==> config.mk <==
export PLATFORM = ihp-sg13g2
export DESIGN_NAME = writeback_buffer
export DESIGN_NICKNAME = d
export VERILOG_FILES = /design/src/rtl/writeback_buffer.sv
export SDC_FILE = /design/constraint.sdc
export NUM_CORES = 1
export LEC_CHECK = 0
export BUFFER_PORTS_ARGS = -buffer_cell sg13g2_buf_2
export CAP_MARGIN = 15
export CORE_UTILIZATION = 40
export CTS_CLUSTER_DIAMETER = 100
export DETAILED_ROUTE_END_ITERATION = 6
export PLACE_DENSITY_LB_ADDON = 0.2
export SLEW_MARGIN = 10
export SYNTH_ARGS = -nofsm -noshare
export SYNTH_HDL_FRONTEND = slang
export SYNTH_SLANG_ARGS = --single-unit
==> constraint.sdc <==
create_clock -name iClk -period 3.2 [get_ports iClk]
set_clock_uncertainty 0.2 [all_clocks]
set_input_delay 0.32 -clock iClk [delete_from_list [all_inputs] [get_ports iClk]]
set_output_delay 0.32 -clock iClk [all_outputs]
set_load 0.01 [all_outputs]
==> src/rtl/writeback_buffer.sv <==
// writeback_buffer
//   Circular writeback FIFO between the execute/memory stages and the
//   register file, with optional operand forwarding from pending entries.
//
//   Optional feature: define WB_FORWARD_EN to build the forwarding search.
//   Without it, oFwdHit1/2 and oFwdVal1/2 are tied to 0 and no compare
//   logic is built.
//
//   reg_transport_t is carried as a packed vector laid out {addr, value}:
//     [addr_width+reg_width-1 : reg_width]  destination register index
//     [reg_width-1 : 0]                     result value
//
// Ports
//   iClk               single clock, all state updates on its rising edge
//   iRst               synchronous active-high reset
//   iValid / oReady    upstream writeback handshake
//   iWb                upstream {addr, value}
//   iHold              inhibits draining this cycle
//   oWriteEn / oRd     register-file write enable and {addr, value}
//   iAddrRs1/2         forwarding lookup addresses
//   oFwdHit1/2         a pending entry matches the lookup address
//   oFwdVal1/2         value of the youngest matching pending entry
//   oCount             number of pending entries
module writeback_buffer #(
  parameter int unsigned DEPTH      = 4,
  parameter int unsigned reg_width  = 32,
  parameter int unsigned addr_width = 5
) (
  input  logic                            iClk,
  input  logic                            iRst,
  input  logic                            iValid,
  output logic                            oReady,
  input  logic [addr_width+reg_width-1:0] iWb,
  input  logic                            iHold,
  output logic                            oWriteEn,
  output logic [addr_width+reg_width-1:0] oRd,
  input  logic [addr_width-1:0]           iAddrRs1,
  input  logic [addr_width-1:0]           iAddrRs2,
  output logic                            oFwdHit1,
  output logic                            oFwdHit2,
  output logic [reg_width-1:0]            oFwdVal1,
  output logic [reg_width-1:0]            oFwdVal2,
  output logic [$clog2(DEPTH):0]          oCount
);

  localparam int unsigned PW = $clog2(DEPTH);
  localparam int unsigned CW = PW + 1;

  logic [addr_width-1:0] addr_q [DEPTH];
  logic [reg_width-1:0]  val_q  [DEPTH];
  logic [PW-1:0]         head;
  logic [PW-1:0]         tail;
  logic [CW-1:0]         count;

  logic [addr_width-1:0] wb_addr;
  logic [reg_width-1:0]  wb_val;
  logic                  not_empty;
  logic                  ready;
  logic                  push;
  logic                  pop;

  assign wb_addr   = iWb[reg_width +: addr_width];
  assign wb_val    = iWb[reg_width-1:0];
  assign not_empty = (count != '0);

  // A full buffer refuses requests even in a cycle where it drains.
  // Reset forces the idle-side view of the outputs immediately.
  assign ready    = (count < CW'(DEPTH)) | iRst;
  assign oReady   = ready;
  assign oWriteEn = not_empty & ~iHold & ~iRst;
  assign oCount   = count;
  assign oRd      = (not_empty && !iRst) ? {addr_q[head], val_q[head]} : '0;

  // Writes to r0 complete the handshake but never occupy a slot.
  assign push = iValid & ready & ~iRst & (wb_addr != '0);
  assign pop  = oWriteEn;

  always_ff @(posedge iClk) begin
    if (iRst) begin
      head  <= '0;
      tail  <= '0;
      count <= '0;
    end else begin
      if (push) begin
        addr_q[tail] <= wb_addr;
        val_q[tail]  <= wb_val;
        tail         <= tail + PW'(1);
      end
      if (pop) begin
        head <= head + PW'(1);
      end
      case ({push, pop})
        2'b10:   count <= count + CW'(1);
        2'b01:   count <= count - CW'(1);
        default: count <= count;
      endcase
    end
  end

`ifdef WB_FORWARD_EN
  logic                 hit1;
  logic                 hit2;
  logic [reg_width-1:0] val1;
  logic [reg_width-1:0] val2;

  // Walk from oldest to youngest so a later match overwrites an earlier one.
  // The head is included even when it is being drained this cycle; the
  // incoming iWb is not in storage yet and so is never seen.
  always_comb begin
    hit1 = 1'b0;
    hit2 = 1'b0;
    val1 = '0;
    val2 = '0;
    for (int unsigned k = 0; k < DEPTH; k++) begin
      if (CW'(k) < count) begin
        if (addr_q[head + PW'(k)] == iAddrRs1) begin
          hit1 = 1'b1;
          val1 = val_q[head + PW'(k)];
        end
        if (addr_q[head + PW'(k)] == iAddrRs2) begin
          hit2 = 1'b1;
          val2 = val_q[head + PW'(k)];
        end
      end
    end
    if (iAddrRs1 == '0 || iRst) begin
      hit1 = 1'b0;
      val1 = '0;
    end
    if (iAddrRs2 == '0 || iRst) begin
      hit2 = 1'b0;
      val2 = '0;
    end
  end

  assign oFwdHit1 = hit1;
  assign oFwdHit2 = hit2;
  assign oFwdVal1 = val1;
  assign oFwdVal2 = val2;
`else
  logic unused_fwd;
  assign unused_fwd = ^{iAddrRs1, iAddrRs2};

  assign oFwdHit1 = 1'b0;
  assign oFwdHit2 = 1'b0;
  assign oFwdVal1 = '0;
  assign oFwdVal2 = '0;
`endif

endmodule

==> results of run 1 <==
## cell families after synthesis
kind of cell,Yosys count,share of synthesized area
xor+xnor,4,0.00422
compound gates,5,0.00330
mux,188,0.302
buf+inv,102,0.0895
flops,157,0.559
other cells,2,0.00105
simple gates,61,0.0415
## path summary, 6_finish.rpt
kind	end	cells after the start
worst max-delay path	oRd[4]	5
worst min-delay path	oCount[1]$_SDFFE_PP0P_	3
worst max register to register	val_q[3][17]$_DFFE_PP_	6
worst min register to register	val_q[2][24]$_DFFE_PP_	1
## power groups by stage
stage	Combinational, µW	Sequential [µW]	Clock (µW)
6_report	665	3310	2140
5_1_grt	726	3330	2270
4_1_cts	668	3310	2170
3_5_place_dp	631	3330	0
3_3_place_gp	619	3310	0
2_1_floorplan	513	3270	0
## metal layers
layer	up-vias	GRT usage	share of wire
Metal1	2384	-	-
Metal2	2010	0.163	0.53
Metal3	24	0.118	0.46
Metal4	0	0.000904	0.0082
Metal5	-	0	0
## repair_timing
| item | in CTS | in global routing |
|---|---|---|
| endpoints found under the hold margin | 149 | 0 |
| setup buffers | 0 | 0 |
| hold buffers | 38 | 0 |
## registers in the layout, indices dropped and copies added, names as in the netlist, named ones only
register	count
addr_q	20
oCount	3
head	2
tail	2
val_q	128
## cell type report
type / instances / area (µm²) / share of cell area
flip-flops and latches: 157 / 7690 / 0.444
tie cells: 223 / 1620 / 0.0934
multi-input cells: 258 / 4820 / 0.278
repair buffers: 158 / 1660 / 0.0958
inverters: 3 / 16.3 / 0.000942
clock buffers: 49 / 1500 / 0.0868
clock inverters: 3 / 16.3 / 0.000942
## per-stage QoR
| step | worst slack, ns | area, µm² | instances | hold WS (ns) | utilization |
|---|---|---|---|---|---|
| final | 0.835 | 17300 | 851 | 0.0412 | 0.517 |
| after global placement | 1.03 | 15200 | 761 | 0.108 | 0.453 |
| after floorplan | 1.73 | 15400 | 740 | 0.0986 | - |
| after detailed placement | 1.02 | 15200 | 761 | 0.109 | 0.453 |
| after global routing | 0.659 | 17300 | 851 | 0.0233 | 0.517 |
| after CTS | 0.783 | 17300 | 851 | 0.0161 | 0.517 |
## synthesized netlist by cell type (all sizes together)
cell,n,area share
nand4,1,0.00079
tiehi,1,0.00053
nand3,2,0.0013
tielo,1,0.00053
o21ai,3,0.0020
nand2,2,0.0011
nor4,1,0.0016
nand3b,1,0.00092
xor2,1,0.0011
inv,3,0.0012
mux4,37,0.10
mux2,151,0.20
buf,99,0.088
and2,38,0.025
a21oi,2,0.0013
dfrbpq,157,0.56
nor3,6,0.0050
nor2,7,0.0037
xnor2,3,0.0032
nand2b,3,0.0020
## critical path, delay by kind of cell (launching register included)
family,cells,cell delay (ns)
muxes,1,0.32
and+or+nand+nor,1,0.09
buffers and inverters,3,0.69
DFF,1,0.37
==> impl_results.md, run 1 <==
- Reg clk slew, reported paths: around 0.03 ns
- Hold crit path type: in -> reg
- Metal3 WL: 11600 µm
- Number of max-cap violations: 0
- Post-synthesis cell type count: 26
- Fmax: 0.423 GHz
- DR WL/cell: 29.5 µm
- Placeable Area: 33500 µm²
- Clk sink count: 157
- Wire length on Metal2: approximately 13000 µm
- Vias in the first global route: 5162
- Die Wd: 220 µm
- Die H: 220 µm
- Max-fanout violation count: 1
- Synth Area per Inst: between 20 and 30 µm²
- PD cells: 353 nW/µm²
- Status: finished, violations left
- Die area: 48600 µm²
- CP Data Arrival Time: 1.84 ns
- Share of power burned in registers: 0.541
- Synthesized area: 13800 µm²
- Power Internal: a little over 5000 µW
- Seq/Total Area, Yosys: 0.559
- Cells after Synth: 519
- Required time worst endpoint: 2.68 ns
- Cell repeated most along the worst path: buf_1
- WL final: around 25000 µm
- Static Leak: around 1.1 µW
- Worst rel slew slack: 0.770
- Synth Warn #: 1
- Initial antenna violation count: 0
- Via-to-Cell Ratio: 5.19
- Worst-path maximum fanout: 7
- ANT nets after route: 0
- First-pass DRT Iterations: 4
- Slowest cell delay on critical path: 0.37 ns
- Nature of the critical path endpoint: output port
- DP HPWL: 18600 µm
- Peak VDD IR: 4900 µV
- P&R area growth vs syn: 25.9%
- Slowest CP cell: dfrbpq_1
- Setup TNS: 0 ns
- NetSw: 1040 µW
- Most frequent cells in the layout: dfrbpq_1, tiehi, mux2_1
- Total power: approximately 6100 µW
- Max Root-Sink Buffers: 3
- Ports: 159
- Wire length on Metal4: 207 µm
- Worst r2r src: oCount[2]$_SDFFE_PP0P_
- Clock insertion delay at the later pin of the skew report: 0.37 ns
- Routed vias: about 4400
- Fin crit share: 0.739
- CTS tree: done
- Max-slew violations: 0
- Combinational power share: 0.109
- Share of cells above drive strength 1: 0.172
- CTS root buffer: buf_8
- Global-route wire length before repair: 37800 µm
- Nets: about 900
- Crit path cell chain: buf_1 -> buf_1 -> mux4_1 -> and2_1 -> buf_2
- # rows: 48
- Gpl congestion: 0.500
- Worst-Margin Slew: 0.577 ns
- Failing checks: fanout limit
- Initial Utilization: 0.410
- Crit path kind: reg -> out
- CTS resizes: 0
- Worst setup SP type: register
- Yosys reg bits: ~160
- Clk pwr share: 0.350
- Ant diodes: 0
- Fin crit period: 2.36 ns
- Final hold violation count: 0
- Layout fillers: 1793
- Gr ovfl total: 0
- DRC viols: 0
- Largest net degree at the start of global routing: 17
- IO buf count: 82
- Initial DRC Count: 122
- Gr usage total: 0.0693
- H-tree depth: 5
- Worst R2R Setup Slack: 1.19 ns
- Switching share of power: 0.170
- RSZ-0062 raised after global routing: no
- Hold path startpoint: iRst
- Num CTS Buffers: 49
- # Taps: 0
- Setup violators final: 0
(Power assumes the default switching activity.)
==> run 2, diff against run 1 <==
clock period = 2.2 ns   (was 3.2 ns; I/O delays follow)
==> impl_results.md, run 2 (synthesis gave the netlist of run 1 again) <==
- Fin crit share: 0.897
- CTS tree: done
- Setup violators final: 0
- Worst setup SP type: register
- Power Internal: 7380 µW
- Gr usage total: 0.0684
- Largest net degree at the start of global routing: 17
- Via-to-Cell Ratio: 5.19
- Final hold violation count: 0
- DRC viols: 0
- Postcts setup bufs: 0
- WHS: 0.0524 ns
- Layout fillers: 1783
- RSZ-0062 raised after global routing: no
- Worst rel slew slack: 0.817
- Max Root-Sink Buffers: 3
- Gpl congestion: 0.502
- DR top layer: Metal4
- Setup crit end: oRd[0]
- Gr ovfl total: 0
- CP Data Arrival Time: 1.55 ns
- Ant diodes: 0
- Reg clk slew, reported paths: 0.03 ns
- Ports: 159
- Nets: 915
- Metal3 WL: about 11000 µm
- Global-route wire length before repair: 37600 µm
- WL final: between 20000 and 25000 µm
- Peak VDD IR: 3820 µV
- Multi-input logic area: approximately 4800 µm²
- Setup TNS: 0 ns
- Storage cell area: 7690 µm²
- H-tree depth: 5
- Die Wd: 220 µm
- Failing checks: fanout limit
- DP HPWL: 18400 µm
- Number of max-cap violations: 0
- First-pass DRT Iterations: 4
- Hold crit path type: in -> reg
- ANT nets after route: 0
- Placed cells: 773
- Worst r2r src: oCount[2]$_SDFFE_PP0P_
- Worst-path maximum fanout: 8
- CTS root buffer: buf_8
- Initial DRC Count: 125
- # rows: between 40 and 50
- Initial Utilization: 0.410
- Initial antenna violation count: 0
- Placeable Area: 33500 µm²
- Required time worst endpoint: 1.78 ns
- Clk sink count: 157
- Largest register FFs: 128
- Reg2Reg Capture Point: val_q[3][4]$_DFFE_PP_
- Post-Layout Cell Count: 865
- Fmax: 0.507 GHz
- Combinational power share: 0.109
- PD cells: approximately 510 nW/µm²
- Share of cells above drive strength 1: 0.176
- Max-fanout violation count: 1
- Status: finished, violations left
- Vias in the first global route: between 5000 and 6000
- P&R area growth vs syn: 27.0%
- IO buf count: 82
- Clk pwr share: 0.350
- Routed vias: between 4000 and 5000
- Static Leak: 1.13 µW
- Worst Reg2Reg Path Length in Cells: 5
- Die area: 48600 µm²
- Crit path kind: reg -> out
- # Taps: 0
- Num CTS Buffers: about 50
- Wire length on Metal4: 139 µm
- DR WL/cell: 28.5 µm
- Most frequent cells in the layout: dfrbpq_1, tiehi, mux2_1
- Worst-Margin Slew: between 0.4 and 0.5 ns
- Clock insertion delay at the later pin of the skew report: 0.37 ns
- Largest Register: val_q
- Max-slew violations: 0
- Wire length on Metal2: 13500 µm
- Share of power burned in registers: 0.541
- Worst hold path depth: 6
- NetSw: about 1500 µW
- Die H: 220 µm
- Switching share of power: 0.168
- Fin crit period: 1.97 ns
- Nature of the critical path endpoint: output port
- Worst R2R Setup Slack: between 0.4 and 0.5 ns
==> run 2: changes by cell type in the layout (fill, tap and decap cells not counted), sizes merged <==
cell / previous run / this run
dlygate4sd3: 38 / 40
buf: 169 / 181
==> run 2: worst min-delay path by stage <==
stage | start | to | slack, ns
after floorplan | addr_q[0][0]$_DFFE_PP_ | addr_q[0][0]$_DFFE_PP_ | 0.1
after global placement | val_q[3][14]$_DFFE_PP_ | val_q[3][14]$_DFFE_PP_ | 0.11
after detailed placement | addr_q[0][1]$_DFFE_PP_ | addr_q[0][1]$_DFFE_PP_ | 0.11
after CTS | iValid | tail[0]$_SDFFE_PP0P_ | 0.03
after global routing | iValid | tail[0]$_SDFFE_PP0P_ | 0.05
final | iValid | tail[0]$_SDFFE_PP0P_ | 0.05
==> run 2: metal layers <==
layer	track usage	vias up
Metal5	0	-
Metal4	0.000633	0
Metal1	-	2419
Metal3	0.113	24
Metal2	0.165	2043
==> run 2: power by group through the flow <==
stage	combinational (µW)	clock [µW]	sequential, µW
3_5_place_dp	921	0	4840
5_1_grt	1060	3290	4850
2_1_floorplan	746	0	4760
6_report	970	3100	4800
4_1_cts	975	3160	4810
3_3_place_gp	909	0	4820
==> run 2: area by class of cell <==
type                            count  share of cell area
Sequential cell                   157               0.440
Multi-Input combinational cell    258               0.276
Timing Repair Buffer              172               0.103
Tie cell                          223              0.0926
Clock buffer                       49              0.0861
Clock inverter                      3            0.000934
Inverter                            3            0.000934
==> run 2: worst max-delay path: stages, from the launching register on <==
cell and delay [ns]:
dfrbpq_1 0.32, buf_1 0.36, mux4_1 0.34, and2_1 0.09, buf_2 0.08
==> run 2: metrics by stage <==
stage	total power, µW	area (µm²)	utilization	worst slack [ns]
after global placement	5720	15300	0.456	0.365
after global routing	9200	17500	0.521	0.0923
after detailed placement	5760	15300	0.456	0.299
after CTS	8940	17500	0.521	0.0641
final	8880	17500	0.521	0.226
after floorplan	5500	15400	-	0.830
==> run 2: what timing repair did <==
action | in CTS | in global routing
resized for setup | 0 | 1
endpoints found under the setup margin | 0 | 13
hold buffers | 40 | 0
hold endpoints to repair | 156 | 0
==> run 3, diff against run 2 <==
CORE_UTILIZATION = 53   (was 40)
GPL_ROUTABILITY_DRIVEN = 0   (was not set)
MAX_ROUTING_LAYER = Metal4   (was not set)
==> impl_results.md, run 3 (synthesis gave the netlist of run 1 again) <==
- Placeable Area: approximately 26000 µm²
- CTS tree: done
- Vias in the first global route: 5155
- Routed vias: 4453
- Worst rel slew slack: 0.797
- Clk sink count: 157
- # Taps: 0
- Fin crit share: 0.891
- Delay-heaviest family, CP: buffers and inverters
- Largest Register: val_q
- Initial Utilization: 0.539
- Worst-path maximum fanout: 8
- Slowest CP cell: dfrbpq_1
- Reg2Reg Capture Point: val_q[1][6]$_DFFE_PP_
- Gr usage total: 0.118
- Ports: 159
- Peak VDD IR: 11500 µV
- WHS Endpoint: tail[0]$_SDFFE_PP0P_
- Crit path cell chain: nor3_1 -> nor2_1 -> buf_2 -> buf_1 -> and2_1 -> buf_2
- Worst setup SP type: register
- Status: finished, violations left
- WL final: 24200 µm
- Final hold violation count: 0
- CTS resizes: 0
- Reg clk slew, reported paths: about 0.02 ns
- Largest net degree at the start of global routing: 17
- Largest register FFs: around 130
- Total power: 8870 µW
- Fin crit period: 1.96 ns
- First-pass DRT Iterations: 4
- Ant diodes: 0
- Number of max-cap violations: 0
- Multi-input logic area: 4820 µm²
- Worst r2r src: oCount[2]$_SDFFE_PP0P_
- Setup violators final: 0
- Share of cells above drive strength 1: 0.173
- Worst-Margin Slew: ~0.51 ns
- Cell area after layout: 17400 µm²
- ANT nets after route: 0
- Via-to-Cell Ratio: 5.21
- Worst Reg2Reg Path Length in Cells: 5
- Critical path buffers and inverters: 3
- Layout fillers: ~1100
- Placement Cell Area: 15200 µm²
- # rows: 42
- Most frequent cells in the layout: dfrbpq_1, tiehi, mux2_1
- DR WL/cell: between 20 and 30 µm
- Worst R2R Setup Slack: about 0.41 ns
- DRC viols: 0
- Placed cells: 763
- Hold crit path type: in -> reg
- Initial antenna violation count: 0
- IO buf count: 82
- Nets: ~900
- Slowest cell delay on critical path: roughly 0.25 ns
- Hold path startpoint: iValid
- Cell repeated most along the worst path: buf_2
- H-tree depth: 5
- Clock insertion delay at the later pin of the skew report: 0.37 ns
- Max-fanout violation count: 1
- P&R area growth vs syn: 26.3%
- Post-Layout Cell Count: 854
- Max Root-Sink Buffers: 3
- RSZ-0062 raised after global routing: no
- Required time worst endpoint: 1.78 ns
- Static Leak: 0.651 µW
- Worst hold path depth: 6
- Global-route wire length before repair: 37200 µm
- Max-slew violations: 0
- CP Data Arrival Time: 1.54 ns
- Initial DRC Count: 150
- Storage cell area: 7690 µm²
- PD cells: between 500 and 600 nW/µm²
- Gr ovfl total: 0
- Final core occ: 0.681
- DP HPWL: about 18000 µm
- Setup TNS: 0 ns
- Die area: 38500 µm²
- Crit path kind: reg -> out
- Num CTS Buffers: 49
- CTS root buffer: buf_8
- Failing checks: fanout limit
- Fmax: 0.510 GHz
- Nature of the critical path endpoint: output port
- Die Wd: 196 µm
- Die H: 196 µm
-- run 3: cell types whose count changed in the layout (fill, tap and decap cells not counted), sizes merged --
| cell | previous run | this run |
|---|---|---|
| buf | 181 | 171 |
| dlygate4sd3 | 40 | 39 |
-- run 3: area by class of cell --
cell class / count / area share
multi-input combinational: 258 / 0.278
clock inverter: 3 / 0.000940
inverter: 3 / 0.000940
tie: 223 / 0.0931
timing repair buffer: 161 / 0.0983
clock buffer: 49 / 0.0865
sequential: 157 / 0.443
-- run 3: worst max path at each step --
stage | startpoint | end | slack [ns] | cells past startpoint
detailed placement | iRst | val_q[1][6]$_DFFE_PP_ | 0.34 | 6
global placement | iRst | val_q[1][12]$_DFFE_PP_ | 0.34 | 6
global route | oCount[2]$_SDFFE_PP0P_ | oRd[20] | 0.07 | 6
finish | oCount[2]$_SDFFE_PP0P_ | oRd[20] | 0.24 | 6
CTS | oCount[2]$_SDFFE_PP0P_ | oRd[20] | 0.18 | 6
floorplan | register | oRd[10] | 0.83 | 4
-- run 3: report_power, final --
part	total, µW	switching [µW]	internal (µW)
combinational	967	357	610
sequential	4810	197	4610
clock	3100	942	2160
-- run 3: repair_timing --
action	4_1_cts	5_1_grt
hold buffers	39	0
endpoints found under the setup margin	0	0
setup buffers	0	0
endpoints found under the hold margin	155	0
-- run 3: per-layer routing --
layer   global-route usage  wire length (µm)
Metal3               0.138             11000
Metal2               0.209             13100
Metal4                   0                46
Metal5                   -                 0
-- run 3: per-stage QoR --
step	worst slack, ns	hold WS, ns
floorplan	0.830	0.0986
global placement	0.342	0.108
detailed placement	0.341	0.110
CTS	0.178	0.0254
global route	0.0737	0.0633
finish	0.240	0.0448
-- run 3: tightest hold or removal path, cell delays in order --
cell and delay [ns]:
buf_2 0.06, inv_1 0.04, nor3_2 0.04, and2_2 0.12, xnor2_1 0.08, nor2_1 0.03
